[config.mk]
export PLATFORM = asap7
export DESIGN_NAME = board_row_server
export DESIGN_NICKNAME = d
export VERILOG_FILES = /design/src/rtl/board_pkg.sv /design/src/rtl/board_ram.sv /design/src/rtl/board_row_server.sv
export SDC_FILE = /design/constraint.sdc
export NUM_CORES = 2
export LEC_CHECK = 0
export ABC_AREA = 1
export BUFFER_PORTS_ARGS = -buffer_cell BUFx2_ASAP7_75t_R
export CAP_MARGIN = 10
export CORE_ASPECT_RATIO = 0.9
export CORE_MARGIN = 2
export CORE_UTILIZATION = 50
export CORNER = WC
export CTS_CLUSTER_SIZE = 10
export DETAILED_ROUTE_END_ITERATION = 16
export MAX_ROUTING_LAYER = M5
export PLACE_DENSITY = 0.69
export SYNTH_ARGS = -nofsm -noshare
export SYNTH_HDL_FRONTEND = slang
export SYNTH_HIERARCHICAL = 1
export SYNTH_MINIMUM_KEEP_SIZE = 0
export SYNTH_SLANG_ARGS = --single-unit
export TNS_END_PERCENT = 20
[constraint.sdc]
# times in ps, capacitances in fF
create_clock -name Clk -period 2010 [get_ports Clk]
set_input_delay 201 -clock Clk [delete_from_list [all_inputs] [get_ports Clk]]
set_output_delay 201 -clock Clk [all_outputs]
set_load 1 [all_outputs]
[src/rtl/board_pkg.sv]
// Shared board geometry, cell type and row-server FSM states.
// Used by the row server, the colour mapper and the game logic.
package board_pkg;
    localparam int BOARD_COLS = 10;
    localparam int BOARD_ROWS = 20;
    localparam int CELL_W     = 16;
    localparam int ADDR_W     = 8;
    localparam int CELLS      = BOARD_ROWS * BOARD_COLS;

    typedef logic [CELL_W-1:0] cell_t;
    typedef logic [ADDR_W-1:0] addr_t;

    typedef enum logic [2:0] {CLEAR, IDLE, READ, DRAIN, COMMIT} state_t;

    function automatic addr_t cell_addr(input logic [7:0] row, input logic [3:0] col);
        return addr_t'(row * addr_t'(BOARD_COLS)) + addr_t'(col);
    endfunction
endpackage

[src/rtl/board_ram.sv]
// Single-port board storage with synchronous read, one-cycle latency.
module board_ram
    import board_pkg::*;
(
    input  logic  clk_i,
    input  logic  we_i,
    input  addr_t addr_i,
    input  cell_t wdata_i,
    output cell_t rdata_o
);
    cell_t mem_q [CELLS];

    always_ff @(posedge clk_i) begin
        if (we_i) begin
            mem_q[addr_i] <= wdata_i;
        end else begin
            rdata_o <= mem_q[addr_i];
        end
    end
endmodule

[src/rtl/board_row_server.sv]
// Serves whole-row fetches of the board to the colour mapper and takes cell writes
// from game logic, which pre-empt fetch reads on the shared RAM port.
module board_row_server
    import board_pkg::*;
(
    input  logic       Clk,
    input  logic       reset,
    input  logic       LD_Row,
    input  logic [7:0] rowNum,
    input  logic       wr_en,
    input  logic [4:0] wr_row,
    input  logic [3:0] wr_col,
    input  cell_t      wr_data,
    output cell_t      Row [BOARD_COLS],
    output logic       rowReady,
    output logic       busy
);
    state_t     state_q;
    addr_t      clr_q;
    logic [3:0] col_q;
    logic [7:0] req_row_q;
    logic       pend_q;
    logic [7:0] pend_row_q;
    logic       ld_q;
    logic       rd_vld_q;
    logic [3:0] rd_col_q;
    cell_t      shadow_q [BOARD_COLS];
    cell_t      row_q [BOARD_COLS];
    logic       ready_q;

    logic       req;
    logic       wr_ok;
    logic       issue;
    logic [7:0] acc_row;
    logic       ram_we;
    addr_t      ram_addr;
    cell_t      ram_wdata;
    cell_t      ram_rdata;

    assign req     = LD_Row & ~ld_q;
    assign wr_ok   = wr_en && (state_q != CLEAR) && (int'(wr_row) < BOARD_ROWS)
                     && (int'(wr_col) < BOARD_COLS);
    assign issue   = (state_q == READ) && !wr_ok;
    assign acc_row = req ? rowNum : pend_row_q;

    always_comb begin
        ram_we    = 1'b0;
        ram_addr  = cell_addr(req_row_q, col_q);
        ram_wdata = '0;
        if (state_q == CLEAR) begin
            ram_we   = 1'b1;
            ram_addr = clr_q;
        end else if (wr_ok) begin
            ram_we    = 1'b1;
            ram_addr  = cell_addr({3'b000, wr_row}, wr_col);
            ram_wdata = wr_data;
        end
    end

    board_ram u_ram (
        .clk_i   (Clk),
        .we_i    (ram_we),
        .addr_i  (ram_addr),
        .wdata_i (ram_wdata),
        .rdata_o (ram_rdata)
    );

    always_ff @(posedge Clk) begin
        if (reset) begin
            state_q    <= CLEAR;
            clr_q      <= '0;
            col_q      <= '0;
            req_row_q  <= '0;
            pend_q     <= 1'b0;
            pend_row_q <= '0;
            ld_q       <= 1'b0;
            rd_vld_q   <= 1'b0;
            rd_col_q   <= '0;
            shadow_q   <= '{default: '0};
            row_q      <= '{default: '0};
            ready_q    <= 1'b0;
        end else begin
            ld_q     <= LD_Row;
            ready_q  <= 1'b0;
            rd_vld_q <= issue;
            rd_col_q <= col_q;
            if (rd_vld_q) begin
                shadow_q[rd_col_q] <= ram_rdata;
            end
            // One-deep slot; a newer request overwrites an older one.
            if (req && state_q != CLEAR && state_q != IDLE) begin
                pend_q     <= 1'b1;
                pend_row_q <= rowNum;
            end
            case (state_q)
                CLEAR: begin
                    if (clr_q == addr_t'(CELLS - 1)) begin
                        state_q <= IDLE;
                    end else begin
                        clr_q <= clr_q + 1'b1;
                    end
                end
                IDLE: begin
                    if (req || pend_q) begin
                        pend_q    <= 1'b0;
                        req_row_q <= acc_row;
                        if (int'(acc_row) >= BOARD_ROWS) begin
                            shadow_q <= '{default: '0};
                            row_q    <= '{default: '0};
                            ready_q  <= 1'b1;
                            state_q  <= COMMIT;
                        end else begin
                            col_q   <= '0;
                            state_q <= READ;
                        end
                    end
                end
                READ: begin
                    if (issue) begin
                        if (col_q == 4'(BOARD_COLS - 1)) begin
                            state_q <= DRAIN;
                        end else begin
                            col_q <= col_q + 1'b1;
                        end
                    end
                end
                DRAIN: begin
                    // Last word bypasses the shadow so Row is complete on entering COMMIT.
                    row_q                 <= shadow_q;
                    row_q[BOARD_COLS - 1] <= ram_rdata;
                    ready_q               <= 1'b1;
                    state_q               <= COMMIT;
                end
                COMMIT: state_q <= IDLE;
                default: state_q <= CLEAR;
            endcase
        end
    end

    assign Row      = row_q;
    assign rowReady = ready_q;
    assign busy     = (state_q != IDLE);
endmodule

==> After elaboration in Yosys (flattened, before gate mapping) <==
Memories as Yosys holds them, arrays and structs flattened. A register that Yosys moved wholly into a read port is not among the register bits.
Index checks and enable logic that the tools add are counted.
{ "word_totals": {"regBits": 359, "ram_bits": 3200, "in_bits": 37, "out_inout_bits": 162, "word_cells": 115, "n_memories": 1} }
{ "classes": {"add_sub_neg": 4, "n_mul": 2, "order_cmp": 5, "n_eq_ne": 14, "mux": 36, "bitwise_logic": 4, "n_reduce_logical": 19} }
{ "mem_list": {"columns": ["name", "words", "word_bits", "read_ports", "rd_clocked_by_memory_dff", "write_ports", "line_no", "source"], "rows": [
  ["u_ram.mem_q", 200, 16, 1, 1, 1, "board_ram.sv:11", "cell_t mem_q [CELLS];"]
]} }
{ "op_table": {"columns": ["op", "count"], "rows": [
  ["2-to-1 mux 160 bit", 6],
  ["one-hot mux 160 bit (2 select lines)", 1],
  ["bitwise mux 160 bit", 1],
  ["demux 16 bit (select 4 bit)", 1],
  ["2-to-1 mux 16 bit", 3],
  ["2-to-1 mux 8 bit", 3],
  ["adder 8 x 4 -> 8 bit", 2],
  ["2-to-1 mux 4 bit", 4],
  ["2-to-1 mux 3 bit", 5],
  ["one-hot mux 3 bit (5 select lines)", 1],
  ["inequality test 2 bit, second input constant", 5],
  ["2-to-1 mux 1 bit", 9],
  ["adder 8 x 1 -> 8 bit, second input constant", 1],
  ["equality test 8 bit, second input constant", 1],
  ["greater-or-equal comparator 8 x 5 -> 1 bit, second input constant", 1],
  ["multiplier 8 x 3 -> 7 bit, second input constant", 1],
  ["one-hot mux 4 bit (2 select lines)", 1],
  ["logical AND 1 bit", 7],
  ["multiplier 5 x 3 -> 7 bit, second input constant", 1],
  ["equality test 3 x 2 -> 1 bit, second input constant", 2],
  ["greater-or-equal comparator 5 bit, second input constant", 1],
  ["< comparator 5 x 1 -> 1 bit, second input constant", 1],
  ["< comparator 5 bit, second input constant", 1],
  ["inverter 4 -> 5 bit", 1],
  ["other kinds (19)", 24]
]} }

==> Longest topological paths before layout <==
{ "logic_depth": {"depth_word": 10, "mapped_depth": 23, "mapped_depth_nobuf": 17} }

==> Cells and area by module <==
Netlist, hierarchy kept.
{ "modules_own_cells": {"columns": ["mod", "instances", "cells_each", "area_each_um2", "seq_area_each_um2"], "rows": [
  ["board_ram", 1, 17954, 2343.356, 937.786],
  ["board_row_server", 1, 1897, 250.995, 99.727]
]} }

==> Least setup slack after synthesis <==
No wires, ideal clock.
{ "synth_timing": {"path_kind": "register to register", "startpoint": "reg req_row_q[3]", "endpoint": "mem u_ram/mem_q[73][11] (netlist name)", "setup_time_ps": 28.3, "arrival_time_ps": 841.8, "required_ps": 1981.7, "slack_ps": 1139.9, "path_stages_with_launch": 19, "synth_period_minus_slack_ps": 870.1, "path_cell_list": "DFFHQNx1 -> XOR2x2 -> NAND2x1 -> FAx1 -> INVx1 -> FAx1 -> INVx1 -> NOR3x1 -> OAI21x1 -> AOI21x1 -> INVx1 -> NAND2x1 -> BUFx6f -> NOR2x2 -> BUFx4f -> NAND2x2 -> BUFx2 -> NAND2x1 -> OA21x2"} }
{ "synth_via": {"elab_chain_cells": 4} }
{ "synth_lines": {"columns": ["item", "line_no", "source"], "rows": [
  ["from (decl)", "board_row_server.sv:21", "logic [7:0] req_row_q;"],
  ["from (signal assigned)", "board_row_server.sv:106", "req_row_q <= acc_row;"],
  ["multiplier 8 x 3 -> 7 bit", "board_pkg.sv:16", "return addr_t'(row * addr_t'(BOARD_COLS)) + addr_t'(col);"],
  ["adder 8 x 4 -> 8 bit", "board_pkg.sv:16", null],
  ["2-to-1 mux 8 bit", "board_row_server.sv:53", "end else if (wr_ok) begin"],
  ["2-to-1 mux 8 bit", "board_row_server.sv:50", "if (state_q == CLEAR) begin"],
  ["named net ram_addr[7]", "board_row_server.sv:36", "addr_t ram_addr;"],
  ["to (decl)", "board_ram.sv:11", null]
]} }
The timed path passes the listed nets, and every way through them passes these cells.

==> Final worst setup path <==
{ "layout_timing": {"startpoint": "reg state_q[0]", "endpoint": "reg u_ram.rdata_o[13] (read register of u_ram.mem_q)"} }
{ "layout_via": {"word_cells_on_any_way": 10, "cone_classes": "4 x mux; 6 x reduce/logical"} }
{ "layout_rtl": {"columns": ["item", "line_no", "source"], "rows": [
  ["from (decl)", "board_row_server.sv:18", "state_t state_q;"],
  ["from (signal assigned)", "board_row_server.sv:70", "state_q <= CLEAR;"],
  ["from (signal assigned)", "board_row_server.sv:98", "state_q <= IDLE;"],
  ["from (signal assigned)", "board_row_server.sv:111", "state_q <= COMMIT;"],
  ["nonzero test 3 bit", "board_row_server.sv:41", "assign wr_ok = wr_en && (state_q != CLEAR) && (int'(wr_row) < BOARD_ROWS)"],
  ["logical AND 1 bit (2 in a row)", "board_row_server.sv:41", null],
  ["logical AND 1 bit", "board_row_server.sv:42", "&& (int'(wr_col) < BOARD_COLS);"],
  ["2-to-1 mux 8 bit", "board_row_server.sv:53", null],
  ["2-to-1 mux 8 bit *", "board_row_server.sv:50", null],
  ["named net ram_addr[1]", "board_row_server.sv:36", null],
  ["to (decl)", "board_ram.sv:9", "output cell_t rdata_o"]
]} }
Mark *: on every way through the listed nets, which the timed path passes. The rest lies on a longest branch.
A chain may end at the register's enable or synchronous reset.

==> out/metrics.yaml <==
synthesis:
  synth_cells: 19900
  synth.net_count: 19900
  syn_area_um2: 2590
  synth_warnings: 33
  yosysUniqueCellTypes: 41
  synth_top_area_cell: "DFFHQNx1"
  syn_area_per_cell_um2: 0.131
  synth-seq-cells: 3558
  synthTopCellsByArea: "DFFHQNx1, NOR2x1, OA21x2"
  ys_seq_area_share_pct: 40.0
  yosysTopAreaCellShare_pct: 40.0
power_and_ir_drop:
  sequentialPowerShare_pct: 29.7
  power_per_cell_area_nw_per_um2: 3170
  power.share.clock_pct: 25.9
  p_comb_share_pct: 44.4
  swShare_pct: 37.6
  switching_power_mw: 3.22
  ir_drop_uv: 1730
  p_int_mw: 5.31
  power_leakage_nw: 36300
timing:
  post-route-period-util_pct: 77.3
  clock_skew_ps: 20.7
  layout_setup_ws_ps: 457
  maxSlewViolCount: 4
  hold_viol: 0
  grt_setup_unrepaired: "no"
  worst_pin_slew_ps: 321
  whs_ps: 60.1
  min_period_ps: 1553
  slew_headroom_pct: -0.394
  fmax_ghz: 0.644
  setup_violations: 0
  setup_tns_ps: 0
run:
  max_cap_violations: 0
critical_path:
  cpLargestDelayFamily: "buffers and inverters"
  worst_path_max_delay_cell: "BUFx5"
  worstPathArrival_ps: 1705
  worstPathCellList: "AND3x1 -> INVx4 -> NAND2x1 -> NOR2x1 -> BUFx5 -> OR3x1 -> AND2x2 -> AOI21x1 -> BUFx5 -> BUFx5 -> BUFx5 -> BUFx5 -> BUFx5 -> OAI21x1 -> AOI21x1 -> NOR2x1 -> AOI21x1 -> NOR2x1 -> AOI21x1 -> NOR2x1 -> AOI21x1"
  cp-end-kind: "register"
  cp_max_fo: 38
  critPathLaunchType: "register"
  critPathMaxStageDelay_ps: 137
  cpMostUsedCell: "BUFx5"
  criticalPathCategory: "register to register"
  cp_num_buf_inv: 7
  cp.required_ps: 2161
  r2r_start: "state_q[0]$_SDFFE_PP0P_"
  cp-startpoint: "state_q[0]$_SDFFE_PP0P_"
drt:
  ant_nets: 0
  drtIter0Drc: 2474
  vias_per_cell: 8.38
  drc: 0
  num_vias: 168000
  drt-pass1-iter-count: 4
  wl_um: 60800
  drt-wirelength-per-cell_um: 3.04
cts:
  cts_root_buf: "BUFx16f"
  cts_setup_buffers: 0
  tritoncts: "built"
  cts_buffer_depth: 4
  hold_buffers: 0
  clkSinkCount: 3558
  numCtsBuffers: 393
  clk_latency_ps: 186
  path_clk_slew_ps: 17
  post_cts_resized: 0
  htree_levels: 5
global_route:
  grt_pass1_wl_um: 88600
  grt_use_total_pct: 15.8
  grt_max_degree: 86
  grt_pass1_vias: 143000
  grt_overflow: 0
worst_hold_path:
  hold_class: "input port to register"
  hold_start: "LD_Row"
placed_design:
  hpwl_um: 37400
  port_buffers: 198
  dp_slack_ps: 501
  gp_congestion: 0.627
  placed_area_um2: 2530
die:
  initial_core_util_pct: 50.3
  num_rows: 252
  ios: 199
  core_um2: 5160
  die_w_um: 79.9
  die_h_um: 72.3
  dieArea_um2: 5780
layout:
  final_area_um2: 2710
  antennaDiodeCount: 0
  syn_to_final_growth_pct: 4.29
  drive_gt1_share_pct: 23.9
  final_nets: 19200
  post-route-util_pct: 52.4
status:
  status: "finished, violations left"
  violations: "max-slew violations"
stage by stage:
step / std cells / power (mW)
finish: 20000 / 8.57
global route: 20000 / 8.84
CTS: 20000 / 8.55
detailed placement: 19600 / 6.36
global placement: 19600 / 6.35
floorplan: 19900 / 5.84
cells in the mapped netlist (all sizes together):
| cell | number |
|---|---|
| NAND2 | 3413 |
| DFFHQN | 3558 |
| AO221 | 2 |
| AND3 | 184 |
| AND2 | 65 |
| AOI22 | 4 |
| AND5 | 14 |
| NOR2 | 3879 |
| AOI21 | 1218 |
| OA21 | 3106 |
| NOR3 | 2 |
| INV | 366 |
| OAI22 | 2 |
| OR4 | 1 |
| OR3 | 9 |
| OR2 | 147 |
| BUF | 1782 |
| XNOR2 | 6 |
| NAND3 | 167 |
| XOR2 | 12 |
| MAJ | 1 |
| AO22 | 11 |
| FA | 6 |
| AO21 | 290 |
| OAI21 | 1591 |
| OA211 | 15 |
cells by family after synthesis:
group | synth area share [%]
fa+ha+maj | 0.0523
simple gates | 27.4
flops | 40.0
buf+inv | 6.50
xor+xnor | 0.111
compound gates | 26.0
worst paths after layout:
path	slack, ps	cells after the start	end
max	457	21	u_ram/rdata_o[13]$_DFFE_PN_
min	60	2	ld_q$_SDFF_PP0_
max reg2reg	457	21	u_ram/rdata_o[13]$_DFFE_PN_
min reg2reg	88	1	req_row_q[6]$_SDFFE_PP0P_
cell usage in the layout, fill, tap and decap left out, types with 9 or more instances in the layout:
cell and n:
AND2x2 60, AND3x1 147, AND3x2 36, AND5x1 14, AO21x1 290, AO22x1 11
AOI21x1 1218, BUFx12f 14, BUFx16f 33, BUFx2 387, BUFx24 371, BUFx3 78
BUFx5 128, BUFx6f 31, DFFHQNx1 3558, INVx1 352, NAND2x1 3304, NAND2x2 109
NAND3x1 167, NOR2x1 3875, OA211x2 15, OA21x2 3106, OAI21x1 1591, OR2x2 147
OR3x1 9, XOR2x2 12
metal layers:
layer | global-route usage (%) | up-vias | part of all wire [%] | routed length, um
M7 | - | - | 0 | 0
M6 | - | 0 | 0 | 0
M5 | 1.75 | 0 | 2.1 | 1260
M4 | 2.78 | 834 | 9.9 | 6030
M3 | 23.7 | 8385 | 46 | 28100
M2 | 31.0 | 95900 | 42 | 25400
M1 | - | 62600 | - | -
area by class of cell:
cell class              instances  area [um2]
clock buffers                 405         173
fillers                     25200        2460
well taps                     885        25.8
clock inverters                14        4.14
repair buffers                645        59.7
multi-input cells           14100        1390
inverters                     366        17.1
flip-flops and latches       3558        1040
power groups by stage:
| stage | combinational (mW) | clock [mW] | sequential, mW |
|---|---|---|---|
| 2_1_floorplan | 3.27 | 0 | 2.56 |
| 3_3_place_gp | 3.76 | 0 | 2.59 |
| 3_5_place_dp | 3.77 | 0 | 2.59 |
| 4_1_cts | 3.78 | 2.23 | 2.54 |
| 5_1_grt | 3.99 | 2.29 | 2.56 |
| 6_report | 3.81 | 2.22 | 2.55 |
state kept, by name, summed over array words and instances, names as in the netlist:
register,flops
Row,160
shadow_q,144
u_ram/rdata_o,16
col_q,4
ld_q,1
pend_row_q,8
rd_vld_q,1
rd_col_q,4
state_q,3
u_ram/mem_q,3200
pend_q,1
rowReady,1
clr_q,8
req_row_q,7
(Power assumes the default switching activity.)
